**config.mk**
```make
export PLATFORM = ihp-sg13g2
export DESIGN_NAME = i2c_wb_arbiter
export DESIGN_NICKNAME = d
export VERILOG_FILES = /design/src/rtl/i2c_wb_arbiter.sv
export SDC_FILE = /design/constraint.sdc
export NUM_CORES = 1
export LEC_CHECK = 0
export BUFFER_PORTS_ARGS = -buffer_cell sg13g2_buf_4
export CORE_MARGIN = 17
export CORE_UTILIZATION = 37
export CTS_BUF_LIST = sg13g2_buf_2 sg13g2_buf_4 sg13g2_buf_8
export DETAILED_ROUTE_END_ITERATION = 8
export GPL_TIMING_DRIVEN = 0
export HOLD_SLACK_MARGIN = 0.05
export PLACE_DENSITY = 0.91
export SYNTH_ARGS = -nofsm -noshare
export SYNTH_HDL_FRONTEND = slang
export SYNTH_SLANG_ARGS = --single-unit
```
**constraint.sdc**
```tcl
create_clock -name clk -period 1.2 [get_ports clk]
set_input_delay 0.06 -clock clk [delete_from_list [all_inputs] [get_ports clk]]
set_output_delay 0.06 -clock clk [all_outputs]
set_load 0.01 [all_outputs]
```
**src/rtl/i2c_wb_arbiter.sv**
```systemverilog
// Round-robin Wishbone arbiter sharing one I2C master slave port between NUM_REQ requesters.
// Grant is locked for the owner's whole cyc period; a watchdog errors out unacknowledged strobes.
module i2c_wb_arbiter #(
    parameter int unsigned NUM_REQ        = 2,
    parameter int unsigned TIMEOUT_CYCLES = 1024
) (
    input  logic                    clk,
    input  logic                    rst_n,
    input  logic [NUM_REQ-1:0]      m_cyc_i,
    input  logic [NUM_REQ-1:0]      m_stb_i,
    input  logic [NUM_REQ-1:0]      m_we_i,
    input  logic [32*NUM_REQ-1:0]   m_addr_i,
    input  logic [32*NUM_REQ-1:0]   m_data_i,
    output logic [31:0]             m_data_o,
    output logic [NUM_REQ-1:0]      m_ack_o,
    output logic [NUM_REQ-1:0]      m_err_o,
    output logic                    s_cyc_o,
    output logic                    s_stb_o,
    output logic                    s_we_o,
    output logic [31:0]             s_addr_o,
    output logic [31:0]             s_data_o,
    input  logic [31:0]             s_data_i,
    input  logic                    s_ack_i,
    output logic [NUM_REQ-1:0]      grant_o
);

    localparam int unsigned OwnW = (NUM_REQ > 1) ? $clog2(NUM_REQ) : 1;
    localparam int unsigned CntW = (TIMEOUT_CYCLES > 0) ? $clog2(TIMEOUT_CYCLES + 1) : 1;
    localparam logic [CntW-1:0] CntLast =
        (TIMEOUT_CYCLES > 0) ? CntW'(TIMEOUT_CYCLES - 1) : '0;
    localparam bit WdogEn = (TIMEOUT_CYCLES > 0);

    typedef enum logic {StIdle, StOwned} state_e;

    state_e          state_q, state_d;
    logic [OwnW-1:0] owner_q, owner_d;
    logic [OwnW-1:0] last_q, last_d;
    logic [CntW-1:0] cnt_q, cnt_d;

    logic            pick_found;
    logic [OwnW-1:0] pick_idx;
    logic [OwnW-1:0] cand;

    logic            owned;
    logic            own_cyc;
    logic            own_stb;
    logic            stall;
    logic            expire;

    // Circular search starting just after the previous owner.
    always_comb begin
        pick_found = 1'b0;
        pick_idx   = '0;
        cand       = '0;
        for (int i = 1; i <= int'(NUM_REQ); i++) begin
            cand = OwnW'((int'(last_q) + i) % int'(NUM_REQ));
            if (!pick_found && m_cyc_i[cand]) begin
                pick_found = 1'b1;
                pick_idx   = cand;
            end
        end
    end

    assign owned   = (state_q == StOwned);
    assign own_cyc = m_cyc_i[owner_q];
    assign own_stb = m_stb_i[owner_q];
    assign stall   = owned && own_cyc && own_stb && !s_ack_i;
    assign expire  = WdogEn && stall && (cnt_q == CntLast);

    always_comb begin
        grant_o  = '0;
        m_ack_o  = '0;
        m_err_o  = '0;
        m_data_o = '0;
        s_cyc_o  = 1'b0;
        s_stb_o  = 1'b0;
        s_we_o   = 1'b0;
        s_addr_o = '0;
        s_data_o = '0;
        if (owned) begin
            grant_o[owner_q] = 1'b1;
            m_ack_o[owner_q] = s_ack_i;
            m_err_o[owner_q] = expire;
            m_data_o         = s_data_i;
            s_cyc_o          = own_cyc;
            s_stb_o          = own_cyc && own_stb && !expire;
            s_we_o           = m_we_i[owner_q];
            s_addr_o         = m_addr_i[32*owner_q +: 32];
            s_data_o         = m_data_i[32*owner_q +: 32];
        end
    end

    always_comb begin
        state_d = state_q;
        owner_d = owner_q;
        last_d  = last_q;
        cnt_d   = cnt_q;
        unique case (state_q)
            StIdle: begin
                cnt_d = '0;
                if (pick_found) begin
                    state_d = StOwned;
                    owner_d = pick_idx;
                    last_d  = pick_idx;
                end
            end
            StOwned: begin
                if (!own_cyc) begin
                    state_d = StIdle;
                    cnt_d   = '0;
                end else if (WdogEn && stall && !expire) begin
                    cnt_d = cnt_q + 1'b1;
                end else begin
                    cnt_d = '0;
                end
            end
            default: state_d = StIdle;
        endcase
    end

    always_ff @(posedge clk) begin
        if (!rst_n) begin
            state_q <= StIdle;
            owner_q <= '0;
            last_q  <= OwnW'(NUM_REQ - 1);
            cnt_q   <= '0;
        end else begin
            state_q <= state_d;
            owner_q <= owner_d;
            last_q  <= last_d;
            cnt_q   <= cnt_d;
        end
    end

endmodule

```
==> results of run 1 <==
==> state kept, by name, summed over array words and instances, names as in the netlist <==
name	cells
owned	1
cnt_q	11
owner_q	1
last_q	1
==> report_power, final <==
| part | switching, mW | internal, mW |
|---|---|---|
| logic | 0.472 | 0.714 |
| clock network | 0.100 | 0.0925 |
| registers | 0.00676 | 0.637 |
==> Yosys cell counts, drive strengths merged <==
master / n / area share
mux2: 1 / 0.0052
inv: 6 / 0.0093
xnor2: 8 / 0.033
dfrbpq: 14 / 0.20
nand4: 2 / 0.0062
nand3: 7 / 0.018
o21ai: 1 / 0.0026
nand3b: 2 / 0.0072
xor2: 1 / 0.0041
tiehi: 1 / 0.0021
nor2b: 4 / 0.010
and2: 40 / 0.10
buf: 28 / 0.066
a21oi: 66 / 0.17
a22oi: 1 / 0.0031
nor2: 13 / 0.027
nor3: 5 / 0.015
nand2b: 66 / 0.17
nand2: 71 / 0.15
a21o: 1 / 0.0036
==> per-layer routing <==
metal | track usage | wire length, um
Metal4 | 0.00218 | 1870
Metal5 | 0 | 38
Metal3 | 0.204 | 8960
Metal2 | 0.387 | 12300
==> stage by stage <==
step | power [mW] | util | cells | hold WS, ns
floorplan | 0.965 | - | 351 | 0.141
finish | 2.02 | 0.924 | 660 | 0.130
CTS | 1.88 | 0.880 | 655 | 0.0797
global route | 2.09 | 0.924 | 660 | 0.122
global placement | 1.57 | 0.826 | 624 | 0.216
detailed placement | 1.63 | 0.847 | 650 | 0.219
==> critical path: cells and delay by family (launching register included) <==
family / cells / cell delay [ns]
AND/OR/NAND/NOR: 4 / 0.58
buffers and inverters: 2 / 0.25
flip-flops: 1 / 0.21
==> area by class of cell <==
type	count	area (um^2)	share of cell area
tie	14	102	0.0120
clock buffer	3	43.5	0.00514
multi-input combinational	289	2690	0.317
buffer	26	321	0.0379
sequential	14	697	0.0823
inverter	6	34.5	0.00407
timing repair buffer	308	4580	0.541
==> logic make-up (layout without fill, tap and decap cells) <==
kind of cell              count (synthesis)  after routing  share of synthesized area
xor gates and xnor gates                  9              9                     0.0372
other                                     1             14                    0.00207
DFF                                      14             14                      0.195
AOI/OAI and AO/OA                        69             69                      0.181
buffers and inverters                    34            343                     0.0754
muxes                                     1              1                    0.00516
and+or+nand+nor                         210            210                      0.504
==> worst paths after layout <==
check	start	end	slack (ns)	depth (start not counted)
hold reg to reg	cnt_q[10]	cnt_q[10]	0.32	2
hold / removal	m_cyc_i[1]	owned	0.13	3
setup reg to reg	cnt_q[1]	cnt_q[1]	-0.02	6
setup / recovery	cnt_q[1]	m_err_o[1]	-0.07	6
==> repair_timing <==
action / in CTS / in global routing
setup buffers: 2 / 6
hold buffers: 1 / 0
endpoints found under the setup margin: 87 / 60
hold endpoints to repair: 3 / 0
pin swaps: 3 / 8
gates resized for setup: 52 / 47
==> results.md, run 1 <==
* Leak Pwr at 172 nW
* NumNets Final at 831
* Final hold vios at 0
* Final worst-path setup slack at -0.0721 ns
* Register area share after synthesis at 0.195
* Total Routed Length at 23,200 um
* Via/cell ratio at 5.98
* Worst Path Max Fanout at 3
* Critical Path Start Type: flip-flop
* Final-report max-slew violation count at 0
* Worst-Margin Slew at about 0.2 ns
* CTS max path bufs at 2
* Residual DRC at 0
* Tot GR Track Use at 0.142
* Most frequent cells in the layout: buf_4, nand2_1, nand2b_1
* GRT overflow at 0
* DR vias at 3,945
* I/O pin count at 274
* CP cell instances: nand4_1, buf_4, nor3_2, nand4_1, nor2_1, buf_4
* Setup TNS Final at -0.220 ns
* Final min period at 1.27 ns
* Hold Crit Class: in2reg
* Port bufs at 273
* Vias in the first global route at 3,310
* N_taps at 0
* Ant. Diodes at 0
* Final setup viols at 8
* Fill cells at 229
* Failing checks: negative setup slack
* Slowest CP cell: dfrbpq_2
* VDD IR max at 5.40 mV
* CP Class: reg2out
* P&R area growth vs syn at 141%
* Die W at 131 um
* Leading cell type in the layout, fill and taps excluded: buf_4
* CTS clk-pin slew, worst paths at 0.05 ns
* CTS tree: built
* Clk sinks at 14
* Max Cap Violations at 0
* Max_slew headroom at 0.921
* Initial core utilization at 0.384
* Total core area at 9160 um^2
* CP Capture Type: primary output
* Root buffer cell: buf_4
* Critical Path AT at 1.21 ns
* Synth cell types at 24
* Max-fanout violation count at 0
* Avg Cell Area, Syn at between 10 and 15 um^2
* Ratio of cells with drive above 1 in the final layout at 0.517
* Antenna violations before repair at 0
* RSZ-0062 raised after global routing: true
* Worst EP required at approximately 1.1 ns
* Fin crit share at 1.06
* Worst path max stage delay at 0.21 ns
* Post-DP Area at 7760 um^2
* Mapped cell area at 3510 um^2
* Syn. warnings at 1
* Status: finished, violations left
* GPL Wtd Cong at 0.592
* Pin count of the biggest net entering global routing at 9
* CTS H-tree depth at 1
* Number of synthesized register bits at 14
* WL/cell at about 35 um
* Skew-Pair Late Insertion Delay at 0.18 ns
* Detailed Routing Iterations Pass 1 at 5
* Post-route ant nets at 0
* TritonCTS Buffers at 3
* Die area at 17,300 um^2
* Pre-CTS WS at -0.217 ns
* Die Span Y at 131 um
* Mapped Cells at 338
* Row count at 25
* Fin area at around 8500 um^2
* Power per cell area at 239 nW/um^2
* DP HPWL at between 15,000 and 20,000 um
* Fmax at ~790 MHz
* Clock skew at 0.00207 ns
* Global-route wire length before repair at 26,900 um
* Initial DRC Count at 335
Note: power is estimated with default switching activity, not from simulation.
==> inputs of run 2 (changes only) <==
==> constraint.sdc (replaced) <==
create_clock -name clk -period 1.2 [get_ports clk]
set_input_delay 0 -clock clk [delete_from_list [all_inputs] [get_ports clk]]
set_output_delay 0 -clock clk [all_outputs]
set_load 0.01 [all_outputs]
==> run 2 against run 1 <==
Compared with the run above: largest cell class unchanged; non-clock buffer count increased by 3; sequential share of layout area rose by 0.22 points; the flow still finishes with violations (negative setup slack); first-iteration DRC count shrank 21%; sequential power down 0.6%; combinational power decreased by 8%; final area fell by 2.9%; critical path depth grew 2; total power shrank 4.4%; count of clock-buffer cells in the layout is the same; via count down 9.8%.
==> results.md, run 2 (same netlist as run 1, synthesis figures left out) <==
* Initial core utilization at 0.384 (unchanged)
* Ratio of cells with drive above 1 in the final layout at 0.489 (was 0.517)
* Antenna violations before repair at 0 (unchanged)
* Fin crit share at 1.00 (was 1.06)
* Clk sinks at 14 (unchanged)
* Post-route ant nets at 0 (unchanged)
* Via/cell ratio at 5.37 (was 5.98)
* Worst-Margin Slew at 0.182 ns (was 0.198 ns)
* Residual DRC at 0 (unchanged)
* Vias in the first global route at 3,286 (was 3,310)
* Biggest register: cnt_q (unchanged)
* Final min period at 1.20 ns (was 1.27 ns)
* Pin count of the biggest net entering global routing at 9 (unchanged)
* Failing checks: negative setup slack (unchanged)
* Critical Path Start Type: flip-flop (unchanged)
* Final hold vios at 0 (unchanged)
* Skew-Pair Late Insertion Delay at 0.18 ns (about the same)
* Cells on worst reg2reg path at 7 (was 6)
* Fmax at 833 MHz (was 786 MHz)
* Hold path cells at 4 (was 3)
* I/O pin count at 274 (unchanged)
* CP Capture Type: primary output (unchanged)
* Die W at 131 um (unchanged)
* Total core area at 9160 um^2 (unchanged)
* Most frequent cells in the layout: buf_4, nand2_1, nand2b_1 (unchanged)
* Final cell count without fillers at 663 (was 660)
* Status: finished, violations left (unchanged)
* P&R area growth vs syn at 134% (was 141%)
* N_taps at 0 (unchanged)
* DR vias at 3,558 (was 3,945)
* Detailed Routing Iterations Pass 1 at 4 (was 5)
* WL/cell at 30.5 um (was 35.1 um)
* DP HPWL at 16,600 um (unchanged)
* Final worst-path setup slack at -0.000238 ns (was -0.0721 ns)
* TritonCTS Buffers at 3 (unchanged)
* Tot GR Track Use at 0.140 (was 0.142)
* Die area at 17,300 um^2 (unchanged)
* Critical Path AT at 1.20 ns (was 1.21 ns)
* Global-route wire length before repair at 26,500 um (was 26,900 um)
* Die Span Y at 131 um (unchanged)
* Port bufs at 273 (unchanged)
* Clock skew at 0.00830 ns (was 0.00207 ns)
* Dpl cells at 650 (unchanged)
* Max-fanout violation count at 0 (unchanged)
* Max Cap Violations at 0 (unchanged)
* VDD IR max at 9.13 mV (was 5.40 mV)
* NumNets Final at 834 (was 831)
* Overall Power at 1.93 mW (was 2.02 mW)
* Final core occ at 0.897 (was 0.924)
* CTS tree: built (unchanged)
* Max_slew headroom at 0.928 (was 0.921)
* CTS H-tree depth at 1 (unchanged)
* Worst Path Max Fanout at 8 (was 3)
* GRT overflow at 0 (unchanged)
* Final-report max-slew violation count at 0 (unchanged)
* CP Class: reg2out (unchanged)
* Max FFs per register at 11 (unchanged)
* Total Routed Length at 20,200 um (was 23,200 um)
* Initial DRC Count at 263 (was 335)
* Hold Crit Class: in2reg (unchanged)
* Ant. Diodes at 0 (unchanged)
* Root buffer cell: buf_4 (unchanged)
* Leak Pwr at 169 nW (was 172 nW)
* GPL Wtd Cong at 0.592 (unchanged)
* Pre-CTS WS at -0.157 ns (was -0.217 ns)
* RSZ-0062 raised after global routing: true (unchanged)
* Worst EP required at 1.20 ns (was 1.14 ns)
* Row count at 25 (unchanged)
* CTS max path bufs at 2 (unchanged)
* Power per cell area at 235 nW/um^2 (was 239 nW/um^2)
* Leading cell type in the layout, fill and taps excluded: buf_4 (unchanged)
* Final setup viols at 1 (was 8)
* CTS clk-pin slew, worst paths at 0.06 ns (was 0.05 ns)
## run 2: cell count changes in the layout (fill, tap and decap cells not counted), moves of 2 or more
cell           before  now
buf_8              20   12
buf_1              29   32
a21oi_2            22   12
buf_16              4    0
a21oi_1            44   54
nand2_1            68   70
dlygate4sd3_1       1    3
buf_4             275  285
nand2_2             3    1
## run 2: final timing paths
path	from	to	slack (ns)
min	m_cyc_i[0]	owner_q	0.08
max reg2reg	owner_q	cnt_q[1]	0.13
max	owned	s_addr_o[26]	-0.0002
min reg2reg	cnt_q[10]	cnt_q[10]	0.29
## run 2: worst max-delay path: stages (launching register included)
cell,delay (ns)
dfrbpq_2,0.21
buf_8,0.09
inv_1,0.09
buf_2,0.12
buf_4,0.12
buf_1,0.12
buf_4,0.14
a21oi_1,0.05
buf_4,0.09
## run 2: power breakdown
group	internal (mW)	total (mW)	switching, mW
Sequential	0.636	0.640	0.00388
Combinational	0.669	1.09	0.424
Clock	0.0927	0.201	0.108
Total	1.40	1.93	0.536
## run 2: routing by layer
metal | wire length, um | GRT usage | part of all wire | vias to the layer above
Metal5 | 0 | 0 | 0 | -
Metal4 | 1130 | 0.00218 | 0.056 | 0
Metal3 | 8000 | 0.203 | 0.40 | 149
Metal2 | 11100 | 0.380 | 0.55 | 1685
Metal1 | - | - | - | 1724
## run 2: area by class of cell
type / instances / area [um^2]
buffer: 27 / 279
clock buffer: 3 / 43.5
fill: 305 / 940
inverter: 6 / 32.7
multi-input combinational: 289 / 2620
sequential: 14 / 695
tie: 14 / 102
timing repair buffer: 310 / 4450
## run 2: stage by stage
stage / hold WS (ns) / area [um^2] / TNS [ns]
after floorplan: 0.0707 / 3610 / 0
after global placement: 0.156 / 7570 / 0
after detailed placement: 0.159 / 7760 / -4.46
after CTS: 0.0819 / 8040 / 0
after global routing: 0.0841 / 8220 / -1.19
final: 0.0806 / 8220 / -0.000238
## run 2: what timing repair did
item,4_1_cts,5_1_grt
endpoints found under the hold margin,3,0
setup buffers,0,8
pin swaps,0,7
setup endpoints to repair,72,59
resized for setup,42,22
hold buffers,3,0
